<file path="src/rtl/framebuffer_flip_arbiter.sv">
// framebuffer_flip_arbiter: round-robin back-buffer write arbiter with clear and
// tear-free bank-flip sequencing for the double-buffered display framebuffer.
module framebuffer_flip_arbiter #(
  parameter int ROWS = 8,
  parameter int COLUMNS = 32,
  parameter int DATA_W = 24,
  parameter int ADDR_W = $clog2(ROWS*COLUMNS)
) (
  input  logic              clk,
  input  logic              rst,
  input  logic              wr0_valid,
  input  logic [ADDR_W-1:0] wr0_addr,
  input  logic [DATA_W-1:0] wr0_data,
  output logic              wr0_ready,
  input  logic              wr1_valid,
  input  logic [ADDR_W-1:0] wr1_addr,
  input  logic [DATA_W-1:0] wr1_data,
  output logic              wr1_ready,
  input  logic              clear_req,
  input  logic              flip_req,
  input  logic              safe_flip,
  output logic              mem_we,
  output logic [ADDR_W:0]   mem_waddr,
  output logic [DATA_W-1:0] mem_wdata,
  output logic              front_bank,
  output logic              busy,
  output logic              flip_done
);
  localparam int PIX = ROWS*COLUMNS;
  localparam logic [1:0] S_RUN = 2'd0, S_CLEAR = 2'd1, S_PEND = 2'd2, S_ACK = 2'd3;
  logic [1:0] state_q, state_d;
  logic [ADDR_W-1:0] cnt_q, cnt_d;
  logic clr_pend_q, clr_pend_d, flip_pend_q, flip_pend_d;
  logic last_grant_q, last_grant_d, front_q, front_d;
  logic mem_we_q, mem_we_d, flip_done_q, flip_done_d;
  logic [ADDR_W:0] mem_waddr_q, mem_waddr_d;
  logic [DATA_W-1:0] mem_wdata_q, mem_wdata_d;
  logic run_idle, acc0, acc1, acc, clearing, clear_last, enter_clear, enter_pend, in_range;
  logic [ADDR_W-1:0] wa;
  logic [DATA_W-1:0] wd;
  // rst gates the readies so nothing is accepted while reset is held
  assign run_idle = rst & (state_q == S_RUN) & ~clr_pend_q & ~flip_pend_q;
  assign wr0_ready = run_idle & wr0_valid & (~wr1_valid | last_grant_q);
  assign wr1_ready = run_idle & wr1_valid & (~wr0_valid | ~last_grant_q);
  assign acc0 = wr0_valid & wr0_ready;
  assign acc1 = wr1_valid & wr1_ready;
  assign acc = acc0 | acc1;
  assign wa = acc0 ? wr0_addr : wr1_addr;
  assign wd = acc0 ? wr0_data : wr1_data;
  assign in_range = {1'b0, wa} < (ADDR_W+1)'(PIX);
  assign clearing = state_q == S_CLEAR;
  assign clear_last = cnt_q == ADDR_W'(PIX-1);
  assign enter_clear = (state_q == S_RUN) & clr_pend_q;
  assign enter_pend = (state_d == S_PEND) & (state_q != S_PEND);
  always_comb begin
    state_d = state_q;
    cnt_d = cnt_q;
    front_d = front_q;
    case (state_q)
      S_RUN: begin
        if (clr_pend_q) begin
          state_d = S_CLEAR;
          cnt_d = '0;
        end else if (flip_pend_q) state_d = S_PEND;
      end
      S_CLEAR: begin
        cnt_d = cnt_q + 1'b1;
        if (clear_last) state_d = (flip_pend_q | flip_req) ? S_PEND : S_RUN;
      end
      S_PEND: begin
        if (safe_flip) begin
          state_d = S_ACK;
          front_d = ~front_q;
        end
      end
      default: state_d = S_RUN;
    endcase
  end
  always_comb begin
    clr_pend_d = (clr_pend_q | clear_req) & ~enter_clear;
    flip_pend_d = (flip_pend_q | flip_req) & ~enter_pend;
    flip_done_d = (state_q == S_PEND) & safe_flip;
    last_grant_d = acc0 ? 1'b0 : acc1 ? 1'b1 : last_grant_q;
    mem_we_d = clearing | (acc & in_range);
    mem_waddr_d = clearing ? {~front_q, cnt_q} : acc ? {~front_q, wa} : mem_waddr_q;
    mem_wdata_d = clearing ? '0 : acc ? wd : mem_wdata_q;
  end
  always_ff @(posedge clk or negedge rst) begin
    if (!rst) begin
      state_q <= S_RUN;
      cnt_q <= '0;
      clr_pend_q <= 1'b0;
      flip_pend_q <= 1'b0;
      last_grant_q <= 1'b1;
      front_q <= 1'b0;
      mem_we_q <= 1'b0;
      mem_waddr_q <= '0;
      mem_wdata_q <= '0;
      flip_done_q <= 1'b0;
    end else begin
      state_q <= state_d;
      cnt_q <= cnt_d;
      clr_pend_q <= clr_pend_d;
      flip_pend_q <= flip_pend_d;
      last_grant_q <= last_grant_d;
      front_q <= front_d;
      mem_we_q <= mem_we_d;
      mem_waddr_q <= mem_waddr_d;
      mem_wdata_q <= mem_wdata_d;
      flip_done_q <= flip_done_d;
    end
  end
  assign mem_we = mem_we_q;
  assign mem_waddr = mem_waddr_q;
  assign mem_wdata = mem_wdata_q;
  assign front_bank = front_q;
  assign flip_done = flip_done_q;
  assign busy = (state_q != S_RUN) | clr_pend_q | flip_pend_q;
endmodule

</file>
<file path="config.mk">
export PLATFORM = ihp-sg13g2
export DESIGN_NAME = framebuffer_flip_arbiter
export DESIGN_NICKNAME = d
export VERILOG_FILES = /design/src/rtl/framebuffer_flip_arbiter.sv
export SDC_FILE = /design/constraint.sdc
export NUM_CORES = 1
export LEC_CHECK = 0
export BUFFER_PORTS_ARGS = -buffer_cell sg13g2_buf_2
export CAP_MARGIN = 40
export CORE_MARGIN = 18
export CORE_UTILIZATION = 44
export DETAILED_ROUTE_END_ITERATION = 10
export GPL_TIMING_DRIVEN = 0
export PLACE_DENSITY_LB_ADDON = 0.15
export SLEW_MARGIN = 40
export SYNTH_ARGS = -nofsm -noshare
export SYNTH_HDL_FRONTEND = slang
export SYNTH_SLANG_ARGS = --single-unit
</file>
<file path="constraint.sdc">
create_clock -name clk -period 0.9 [get_ports clk]
set_input_delay 0.135 -clock clk [delete_from_list [all_inputs] [get_ports clk]]
set_output_delay 0.135 -clock clk [all_outputs]
set_load 0.01 [all_outputs]
</file>
<file path="ihp-sg13g2_excerpts/config.mk">
# Excerpt of ihp-sg13g2/config.mk
# The design's config.mk overrides what is set with ?=.
export DONT_USE_CELLS += \
sg13g2_lgcp_1 \
sg13g2_sighold \
sg13g2_slgcp_1 \
sg13g2_dfrbp_2
export MIN_ROUTING_LAYER    ?= Metal2
export MAX_ROUTING_LAYER    ?= Metal5
</file>
<file path="ihp-sg13g2_excerpts/tech.lef">
# Excerpt of ihp-sg13g2/lef/sg13g2_tech.lef
LAYER Metal1
  TYPE ROUTING ;
  DIRECTION HORIZONTAL ;
  PITCH 0.42 ;
  WIDTH 0.16 ;
END Metal1
LAYER Metal2
  TYPE ROUTING ;
  DIRECTION VERTICAL ;
  PITCH 0.48 ;
  WIDTH 0.20 ;
END Metal2
LAYER Metal3
  TYPE ROUTING ;
  DIRECTION HORIZONTAL ;
  PITCH 0.42 ;
  WIDTH 0.20 ;
END Metal3
LAYER Metal4
  TYPE ROUTING ;
  DIRECTION VERTICAL ;
  PITCH 0.48 ;
  WIDTH 0.20 ;
END Metal4
LAYER Metal5
  TYPE ROUTING ;
  DIRECTION HORIZONTAL ;
  PITCH 0.42 ;
  WIDTH 0.20 ;
END Metal5
# Excerpt of ihp-sg13g2/lef/sg13g2_stdcell.lef
SITE CoreSite
  CLASS CORE ;
  SIZE 0.48 BY 3.78 ;
END CoreSite
</file>
<file path="ihp-sg13g2_excerpts/setRC.tcl">
# Excerpt of ihp-sg13g2/setRC.tcl
# kohm/um and pF/um, for estimates until the routed wires are extracted.
set_layer_rc -layer Metal2 -resistance 2.53519E-03 -capacitance 1.69121E-04
set_layer_rc -layer Metal3 -resistance 1.54329E-03 -capacitance 1.82832E-04
set_layer_rc -layer Metal4 -resistance 6.31424E-04 -capacitance 1.66454E-04
set_layer_rc -layer Metal5 -resistance 6.84051E-04 -capacitance 8.57431E-05
set_wire_rc -signal -resistance 2.07259E-03 -capacitance 1.73072E-04
set_wire_rc -clock -resistance 2.48603E-03 -capacitance 1.44812E-04
</file>
<file path="ihp-sg13g2_excerpts/cells.lib">
/* Excerpt of the cell library that the flow read, with its values unchanged. Cells: for some kinds
   of gate, the type with the most total area after synthesis of run 1. It also covers part of the
   worst setup path after layout of run 1. Delay tables are given for some arcs of that path, cut to
   the rows and columns near its slews and loads. Other cells, attributes and tables are omitted. */
/* ihp-sg13g2/lib/sg13g2_stdcell_typ_1p20V_25C.lib */
library (sg13g2_stdcell_typ_1p20V_25C) {
  delay_model : table_lookup;
  capacitive_load_unit (1,pf);
  leakage_power_unit : "1pW";
  time_unit : "1ns";
  voltage_unit : "1V";
  input_threshold_pct_fall : 50;
  input_threshold_pct_rise : 50;
  nom_temperature : 25;
  nom_voltage : 1.2;
  output_threshold_pct_fall : 50;
  output_threshold_pct_rise : 50;
  slew_lower_threshold_pct_fall : 20;
  slew_lower_threshold_pct_rise : 20;
  slew_upper_threshold_pct_fall : 80;
  slew_upper_threshold_pct_rise : 80;
  operating_conditions (sg13g2_stdcell_typ_1p20V_25C) {
    process : 1;
    temperature : 25;
    voltage : 1.2;
  }
  lu_table_template (TIMING_DELAY_7x7ds1) {
    variable_1 : input_net_transition;
    variable_2 : total_output_net_capacitance;
  }
  cell (sg13g2_a21oi_1) {
    area : 9.072;
    cell_leakage_power : 114.477;
    pin (Y) {
      direction : "output";
      function : "!((A1*A2)+B1)";
    }
    pin (A1) {
      direction : "input";
      capacitance : 0.00301392;
    }
    pin (A2) {
      direction : "input";
      capacitance : 0.00304949;
    }
    pin (B1) {
      direction : "input";
      capacitance : 0.00287829;
    }
  }
  cell (sg13g2_a21oi_2) {
    area : 14.5152;
    pin (Y) {
      direction : "output";
      function : "!((A1*A2)+B1)";
      timing () {
        related_pin : "A1";
        timing_sense : negative_unate;
        timing_type : combinational;
        cell_fall (TIMING_DELAY_7x7ds1) {
          index_1 ("0.0186, 0.0966");
          index_2 ("0.001, 0.0468, 0.078");
          values ( \
            "0.0360945, 0.133629, 0.197825", \
            "0.0637239, 0.17566, 0.240317" \
          );
        }
      }
    }
    pin (A1) {
      direction : "input";
      capacitance : 0.00581304;
    }
    pin (A2) {
      direction : "input";
      capacitance : 0.00608028;
    }
    pin (B1) {
      direction : "input";
      capacitance : 0.00564011;
    }
  }
  cell (sg13g2_and3_1) {
    area : 12.7008;
    cell_leakage_power : 146.662;
    pin (X) {
      direction : "output";
      function : "(A*B*C)";
    }
    pin (A) {
      direction : "input";
      capacitance : 0.00253572;
    }
    pin (B) {
      direction : "input";
      capacitance : 0.00251441;
    }
    pin (C) {
      direction : "input";
      capacitance : 0.00252248;
    }
  }
  cell (sg13g2_buf_2) {
    area : 9.072;
    pin (X) {
      direction : "output";
      function : "A";
      timing () {
        related_pin : "A";
        timing_sense : positive_unate;
        timing_type : combinational;
        cell_rise (TIMING_DELAY_7x7ds1) {
          index_1 ("0.0966, 0.174, 0.3294");
          index_2 ("0.001, 0.0468");
          values ( \
            "0.0935084, 0.164723", \
            "0.117733, 0.190429", \
            "0.152792, 0.229717" \
          );
        }
      }
    }
    pin (A) {
      direction : "input";
      capacitance : 0.00261926;
    }
  }
  cell (sg13g2_dfrbpq_1) {
    area : 48.9888;
    cell_leakage_power : 510.516;
    pin (Q) {
      direction : "output";
      function : "IQ";
    }
    pin (CLK) {
      direction : "input";
      capacitance : 0.00276968;
    }
    pin (D) {
      direction : "input";
      capacitance : 0.00141962;
    }
    pin (RESET_B) {
      direction : "input";
      capacitance : 0.00508666;
    }
    ff (IQ,IQN) {
      clear : "RESET_B'";
      clocked_on : "CLK";
      next_state : "D";
    }
  }
  cell (sg13g2_dfrbpq_2) {
    area : 50.8032;
    pin (Q) {
      direction : "output";
      function : "IQ";
      timing () {
        related_pin : "CLK";
        timing_sense : non_unate;
        timing_type : rising_edge;
        cell_fall (TIMING_DELAY_7x7ds1) {
          index_1 ("0.0186, 0.0966");
          index_2 ("0.001, 0.0468");
          values ( \
            "0.166796, 0.229169", \
            "0.204373, 0.266674" \
          );
        }
      }
    }
    pin (CLK) {
      direction : "input";
      capacitance : 0.00277906;
    }
    pin (D) {
      direction : "input";
      capacitance : 0.00142328;
    }
    pin (RESET_B) {
      direction : "input";
      capacitance : 0.00513072;
    }
    ff (IQ,IQN) {
      clear : "RESET_B'";
      clocked_on : "CLK";
      next_state : "D";
    }
  }
  cell (sg13g2_inv_2) {
    area : 7.2576;
    pin (Y) {
      direction : "output";
      function : "!(A)";
      timing () {
        related_pin : "A";
        timing_sense : negative_unate;
        timing_type : combinational;
        cell_fall (TIMING_DELAY_7x7ds1) {
          index_1 ("0.0186, 0.0966");
          index_2 ("0.001, 0.0468");
          values ( \
            "0.0173028, 0.0716669", \
            "0.0342181, 0.117249" \
          );
        }
      }
    }
    pin (A) {
      direction : "input";
      capacitance : 0.00567488;
    }
  }
  cell (sg13g2_nor4_2) {
    area : 21.7728;
    pin (Y) {
      direction : "output";
      function : "!(A+B+C+D)";
      timing () {
        related_pin : "A";
        timing_sense : negative_unate;
        timing_type : combinational;
        cell_rise (TIMING_DELAY_7x7ds1) {
          index_1 ("0.0186, 0.0966");
          index_2 ("0.001, 0.0468, 0.078");
          values ( \
            "0.111204, 0.386114, 0.570494", \
            "0.13666, 0.41212, 0.597162" \
          );
        }
      }
    }
    pin (A) {
      direction : "input";
      capacitance : 0.00575888;
    }
    pin (B) {
      direction : "input";
      capacitance : 0.00571716;
    }
    pin (C) {
      direction : "input";
      capacitance : 0.00567206;
    }
    pin (D) {
      direction : "input";
      capacitance : 0.00553397;
    }
  }
}
</file>
The excerpt's cells in the synthesized netlist of run 1.
Cells by type: dfrbpq_1 (number 49, total area 2400.5 sq um); a21oi_1 (number 74, total area 671.3 sq um); and3_1 (number 26, total area 330.2 sq um); buf_2 (number 4, total area 36.3 sq um); nor4_2 (number 1, total area 21.8 sq um); inv_2 (number 1, total area 7.3 sq um); types not in the excerpt (22) (number 134, total area 1307.7 sq um); total (number 289, total area 4775.0 sq um).

Slew, load and delay along the final worst setup path of run 1. With extracted wires. A load is pins plus wire; the timer also models wire resistance, so a delay can differ from the table's value at that load.

Path type: flip-flop to flip-flop. Clock arrival at the launching flip-flop: 0.2354 ns.

Arcs: dfrbpq_2 (timing arc CLK to Q, edge in and out rise to fall, input wire delay 0.0000 ns, input transition 0.0480 ns, fanout 2, output load 0.0142 pF, cell delay 0.1988 ns, arrival at the output 0.4342 ns); nor4_2 (timing arc A to Y, edge in and out fall to rise, input wire delay 0.0003 ns, input transition 0.0348 ns, fanout 2, output load 0.0130 pF, cell delay 0.1882 ns, arrival at the output 0.6226 ns); buf_2 (timing arc A to X, edge in and out rise to rise, input wire delay 0.0002 ns, input transition 0.1650 ns, fanout 2, output load 0.0133 pF, cell delay 0.1342 ns, arrival at the output 0.7571 ns); inv_2 (timing arc A to Y, edge in and out rise to fall, input wire delay 0.0003 ns, input transition 0.0430 ns, fanout 2, output load 0.0175 pF, cell delay 0.0453 ns, arrival at the output 0.8027 ns); nor2_2 (timing arc B to Y, edge in and out fall to rise, input wire delay 0.0002 ns, input transition 0.0360 ns, fanout 4, output load 0.0338 pF, cell delay 0.1371 ns, arrival at the output 0.9400 ns); buf_8 (timing arc A to X, edge in and out rise to rise, input wire delay 0.0009 ns, input transition 0.1535 ns, fanout 2, output load 0.0268 pF, cell delay 0.1221 ns, arrival at the output 1.0629 ns); buf_16 (timing arc A to X, edge in and out rise to rise, input wire delay 0.0006 ns, input transition 0.0324 ns, fanout 4, output load 0.0639 pF, cell delay 0.0748 ns, arrival at the output 1.1383 ns); buf_16 (timing arc A to X, edge in and out rise to rise, input wire delay 0.0010 ns, input transition 0.0294 ns, fanout 3, output load 0.0365 pF, cell delay 0.0681 ns, arrival at the output 1.2074 ns); buf_16 (timing arc A to X, edge in and out rise to rise, input wire delay 0.0005 ns, input transition 0.0232 ns, fanout 8, output load 0.0617 pF, cell delay 0.0700 ns, arrival at the output 1.2779 ns); a21oi_2 (timing arc A1 to Y, edge in and out rise to fall, input wire delay 0.0005 ns, input transition 0.0285 ns, fanout 1, output load 0.0051 pF, cell delay 0.0485 ns, arrival at the output 1.3268 ns).

Arrival: 1.3269 ns. Required time: 1.0213 ns. Setup slack: -0.3056 ns.

==> flow_summary_export.csv, run 1 <==
group,metric,value,unit
yosys,ys_types,28,
outcome,run_status,"finished with violations",
placement,port-buffer-count,108,
timing,worst_slack,-306,ps
worst_setup_path,crit_fanout,8,
cells_and_area,drive_gt1_share,42.7,%
timing,max_fanout_violation_count,0,
routing,drt_wl_total,13500,um
clock_network,clk_pin_slew,50,ps
worst_setup_path,worstPathRequired,1020,ps
global_route,global_route_wire_length_before_repair,20400,um
cells_and_area,num-nets-final,549,
floorplan,well_tap_count,0,
yosys,syn-num-nets,360,
yosys,post_synth.cell_area_avg,16.5,sq um
timing,slew-limit-headroom,90.1,%
pwr,static-leakage-power,0.277,uW
global_route,grt_use_total,9.49,%
clock_network,worstSkewPairLatency,240,ps
clock_network,cts_hold_buffers,0,
run,cap_viol_max_count,0,
floorplan,floorplan.initialDensity,45.1,%
worst_setup_path,reg2reg_to,"mem_wdata[13]",
worst_hold_path,holdPathStages,3,
yosys,ys_seq_elements,49,
floorplan,floorplan.die_area,19700,sq um
yosys,yosysTopAreaCellShare,50.3,%
timing,max_freq,0.829,GHz
timing,finalSetupTns,-11260,ps
global_route,antenna_found_initial,0,
pwr,power.density,754,nW/um^2
worst_setup_path,setup.worst_path.end_class,"flip-flop",
routing,detail_route.iter0.violations,226,
placement,dp_hpwl,9900,um
routing,post_drt_via_cell_ratio,5.86,
floorplan,die_w,140,um
worst_hold_path,class_of_the_tightest_hold_or_removal_check,"in2reg",
yosys,synthesis.area,4780,sq um
clock_network,cts-buffers-inserted,9,
floorplan,io_pins,110,
routing,vias,2829,
worst_hold_path,hold_path_startpoint,"clear_req",
yosys,commonest_register_cell_after_synthesis,"dfrbpq_1",
pwr,vdd_ir_drop_max,0.00853,V
floorplan,fp.dieH,140,um
timing,timing_hold_violations_final,0,
placement,place.gp.congestion,0.552,
routing,antenna_violating_nets_post_route,0,
clock_network,tritoncts_clock_tree,"done",
timing,worst_pin_slew,247,ps
yosys,ys.warnings.count,1,
cells_and_area,insertedDiodeCount,0,
yosys,synthTopCellsByArea,"dfrbpq_1, a21oi_1, and3_1",
worst_setup_path,timing.reg2reg.worst_path_depth,9,
timing,timing.hold.ws,79.7,ps
routing,drc,0,
global_route,first_global_vias,2978,
clock_network,clock_path_buffers,2,
global_route,global_route.overflow_total,0,
yosys,post-synth-top-area-cell,"dfrbpq_1",
timing,layout_worst_path_cycle_share,134,%
timing,period_needed,1210,ps
floorplan,site_row_count,27,
worst_setup_path,arrival_time_at_the_worst_endpoint,1330,ps
cells_and_area,final_core_utilization,67.8,%
clock_network,htree_levels,3,
timing,final_max_slew_viol_count,0,
routing,detail_route.first_pass.iterations,4,
global_route,grt_max_degree,9,
cells_and_area,synthToLayoutAreaGrowth,50.3,%
clock_network,clock-sinks,49,
floorplan,core-area,10600,sq um
yosys,synth.top_cells.by_count,"a21oi_1, dfrbpq_1, and3_1",
outcome,failed_checks,"setup timing",
timing,skew,8.25,ps
timing,setup_viol,51,
timing,rsz0062_at_grt,"true",
yosys,synth_cells,289,
worst_setup_path,worst-setup-path-type,"reg2reg",
yosys,yosysSeqAreaShare,50.3,%
worst_setup_path,register_to_register_path_setup_slack,-310,ps
worst_setup_path,timing.rr.start,"flip_pend_q",
clock_network,cts.root.buffer_cell,"buf_4",
worst_hold_path,holdPathEnd,"clr_pend_q",
yosys,library_cell_with_the_highest_instance_count_after_synthesis,"a21oi_1",
routing,wire_per_inst,27.9,um
worst_setup_path,cp-start-kind,"flip-flop",
-- layout make-up --
class	count	area [sq um]
Sequential cell	49	2410
Multi-Input combinational cell	206	2230
Inverter	10	68.9
Fill cell	512	3400
Clock buffer	9	131
Buffer	21	292
Clock inverter	7	38.1
Timing Repair Buffer	181	2000
-- logic make-up (layout without fill, tap and decap cells) --
logic type             after synthesis  in the layout  synth area share, %
XOR/XNOR                             1              1                0.304
multiplexers                         5              5                 1.90
buffers and inverters               34            228                 6.31
AO/OA/AOI/OAI                      112            112                 22.6
flip-flops                          49             49                 50.3
AND/OR/NAND/NOR                     88             88                 18.7
-- per-layer routing --
| layer | routed length [um] | up-vias | part of all wire, % | track usage, % |
|---|---|---|---|---|
| Metal2 | 7000 | 1310 | 52 | 24.6 |
| Metal3 | 6100 | 64 | 45 | 14.5 |
| Metal1 | - | 1455 | - | - |
| Metal5 | 0 | - | 0 | 0 |
| Metal4 | 379 | 0 | 2.8 | 0.168 |
-- state kept, by name, summed over array words and instances, names as in the netlist --
| name | flops |
|---|---|
| mem_wdata | 24 |
| mem_waddr | 9 |
| flip_pend_q | 1 |
| cnt_q | 8 |
| clr_pend_q | 1 |
| flip_done | 1 |
| mem_we | 1 |
| state_q | 2 |
| front_bank | 1 |
| last_grant_q | 1 |
-- worst max-delay path, cell delays in order, from the launching register on --
cell	delay, ps
dfrbpq_2	200
nor4_2	190
buf_2	130
inv_2	50
nor2_2	140
buf_8	120
buf_16	70
buf_16	70
buf_16	70
a21oi_2	50
-- timing repair --
item                                    4_1_cts  5_1_grt
pin swaps                                    17        8
setup buffers                                36        7
endpoints found under the setup margin       50       51
gates cloned                                  0        0
resized for setup                            93       19
-- power breakdown --
group | switching [uW] | total [uW] | internal [uW]
Combinational | 481 | 994 | 513
Sequential | 146 | 3490 | 3350
Clock | 528 | 921 | 393
-- worst max-delay path by stage --
stage,from,end,slack (ps),cells past startpoint
2_1_floorplan,clr_pend_q,mem_waddr[1],0.6,5
3_3_place_gp,rst,mem_waddr[2],-560,5
3_5_place_dp,rst,mem_wdata[7],-870,11
4_1_cts,flip_pend_q,wr1_ready,-300,5
5_1_grt,flip_pend_q,wr1_ready,-400,5
6_report,flip_pend_q,mem_wdata[13],-310,9
-- cells in the final DEF (no fill, tap or decap), drive strengths merged --
master,Yosys,routed
nor4,1,1
nand3b,2,2
or3,1,1
a21o,9,9
o21ai,15,15
and2,17,17
xnor2,1,1
inv,10,17
nand2b,2,2
nor2b,2,2
buf,24,211
and3,26,26
a221oi,1,1
nor2,12,12
a22oi,13,13
mux2,5,5
nand2,16,16
nand3,5,5
and4,2,2
a21oi,74,74
nand4,2,2
dfrbpq,49,49
-- stage by stage --
| stage | std cells | cell area (sq um) | setup slack [ps] | total power, uW |
|---|---|---|---|---|
| 2_1_floorplan | 289 | 4780 | 0.615 | 4010 |
| 3_3_place_gp | 397 | 5760 | -564 | 4370 |
| 3_5_place_dp | 430 | 6000 | -870 | 4430 |
| 4_1_cts | 479 | 7010 | -299 | 5410 |
| 5_1_grt | 483 | 7180 | -399 | 5640 |
| 6_report | 483 | 7180 | -306 | 5410 |
Note: power is estimated with default switching activity, not from simulation.
==> run 2: changes to the inputs <==
--- a/constraint.sdc
+++ b/constraint.sdc
@@ -3,2 +3,2 @@
 set_output_delay 0.135 -clock clk [all_outputs]
-set_load 0.01 [all_outputs]
+set_load 0.1 [all_outputs]
==> flow_summary_export.csv, run 2 (same netlist as run 1, synthesis figures left out) <==
group,metric,value,unit
cells_and_area,num-nets-final,559,
timing,setup_viol,51,
global_route,first_global_vias,2992,
cells_and_area,final_core_utilization,72.4,%
floorplan,fp.dieH,140,um
outcome,failed_checks,"setup timing",
timing,rsz0062_at_grt,"true",
cells_and_area,layout.cells.most_common_list,"buf_2, buf_1, dfrbpq_1, a21oi_1, a21oi_2",
cells_and_area,largest_reg_flops,24,
pwr,seqPwrFrac,59.0,%
clock_network,htree_levels,3,
timing,finalSetupTns,-12790,ps
worst_setup_path,cp-start-kind,"flip-flop",
floorplan,die_w,140,um
routing,detail_route.first_pass.iterations,4,
routing,vias,2975,
clock_network,worstSkewPairLatency,240,ps
pwr,power.clock.fraction,15.3,%
timing,timing_hold_violations_final,0,
pwr,switching_share,28.2,%
routing,post_drt_via_cell_ratio,6.03,
placement,dpl_worst_slack,-921,ps
clock_network,cts.root.buffer_cell,"buf_4",
worst_setup_path,setup.worst_path.end_class,"output pin",
floorplan,well_tap_count,0,
timing,layout_worst_path_cycle_share,139,%
worst_setup_path,crit_fanout,3,
timing,worst_pin_slew,281,ps
routing,routed-wl-metal4,665,um
floorplan,floorplan.initialDensity,45.1,%
cells_and_area,synthToLayoutAreaGrowth,60.3,%
clock_network,cts-buffers-inserted,9,
global_route,grt_max_degree,9,
worst_setup_path,arrival_time_at_the_worst_endpoint,1110,ps
routing,wire_per_inst,30.7,um
pwr,power.density,775,nW/um^2
clock_network,clock_path_buffers,2,
routing,routed_length_on_metal3,6330,um
timing,final_max_slew_viol_count,0,
routing,detail_route.iter0.violations,200,
floorplan,floorplan.die_area,19700,sq um
routing,antenna_violating_nets_post_route,0,
pwr,vdd_ir_drop_max,0.00927,V
clock_network,tritoncts_clock_tree,"done",
timing,slew-limit-headroom,88.8,%
run,cap_viol_max_count,0,
routing,drt_wl_total,15100,um
timing,skew,8.03,ps
cells_and_area,insertedDiodeCount,0,
timing,max_freq,0.801,GHz
global_route,global_route.overflow_total,0,
routing,drc,0,
floorplan,io_pins,110,
pwr,static-leakage-power,0.258,uW
placement,port-buffer-count,108,
routing,route.layer.metal2.wl,8150,um
timing,timing.hold.ws,68.1,ps
clock_network,clock-sinks,49,
timing,worst_slack,-348,ps
clock_network,clk_pin_slew,50,ps
global_route,grt_use_total,9.50,%
placement,dp_hpwl,10100,um
pwr,net-switching-power,1670,uW
pwr,p_total,5930,uW
timing,period_needed,1250,ps
outcome,run_status,"finished with violations",
pwr,pwr-share-comb,25.8,%
pwr,intPower,4260,uW
worst_setup_path,worstPathRequired,760,ps
global_route,global_route_wire_length_before_repair,20700,um
timing,max_fanout_violation_count,0,
cells_and_area,mostFrequentLayoutCell,"buf_2",
cells_and_area,drive_gt1_share,45.6,%
placement,place.gp.congestion,0.529,
worst_hold_path,class_of_the_tightest_hold_or_removal_check,"in2reg",
worst_setup_path,worst-setup-path-type,"reg2out",
floorplan,site_row_count,27,
global_route,antenna_found_initial,0,
floorplan,core-area,10600,sq um
==> run 2: power groups by stage <==
| stage | Sequential, uW | Clock [uW] | Combinational, uW |
|---|---|---|---|
| 6_report | 3500 | 907 | 1530 |
| 4_1_cts | 3490 | 918 | 1500 |
| 2_1_floorplan | 4060 | 0 | 465 |
| 5_1_grt | 3520 | 990 | 1630 |
| 3_3_place_gp | 3560 | 0 | 1330 |
| 3_5_place_dp | 3570 | 0 | 1370 |
==> run 2: cell type report <==
type,count,area (sq um)
fill,490,2920
sequential,49,2410
timing repair buffer,192,2380
multi-input combinational,206,2290
buffer,20,325
clock buffer,9,131
inverter,10,85.3
clock inverter,7,38.1
==> run 2: routing by layer <==
layer	global-route usage [%]	vias to the layer above	part of all wire (%)
Metal5	0	-	0
Metal4	0	0	4.4
Metal3	14.7	92	42
Metal2	24.5	1414	54
Metal1	-	1469	-
==> run 2: repair_timing <==
action                                  CTS  global route
hold endpoints to repair                  0             0
resized for setup                        91            53
pin swaps                                 7            17
endpoints found under the setup margin   50            51
hold buffers                              0             0
setup buffers                            41            16
==> run 2: critical path, stage by stage, from the launching register on <==
cell,delay [ps]
dfrbpq_2,190
nor4_2,170
buf_2,130
nand2_2,80
buf_8,100
nor2_2,80
buf_8,120
==> run 2: metrics by stage <==
stage	cells	instance area, sq um
6_report	493	7660
5_1_grt	493	7660
4_1_cts	482	7110
3_5_place_dp	429	6080
3_3_place_gp	397	5850
2_1_floorplan	289	4870
==> run 2: path summary, 6_finish.rpt <==
| check | slack, ps | cells past startpoint | startpoint | to |
|---|---|---|---|---|
| worst max-delay path | -350 | 6 | flip_pend_q | wr0_ready |
| worst min-delay path | 70 | 3 | clear_req | clr_pend_q |
| worst max register to register | -340 | 12 | flip_pend_q | mem_waddr[8] |
| worst min register to register | 310 | 2 | mem_wdata[8] | mem_wdata[8] |
| max in group asynchronous | 100 | 4 | rst | flip_done |
| min in group asynchronous | 240 | 2 | rst | mem_waddr[6] |
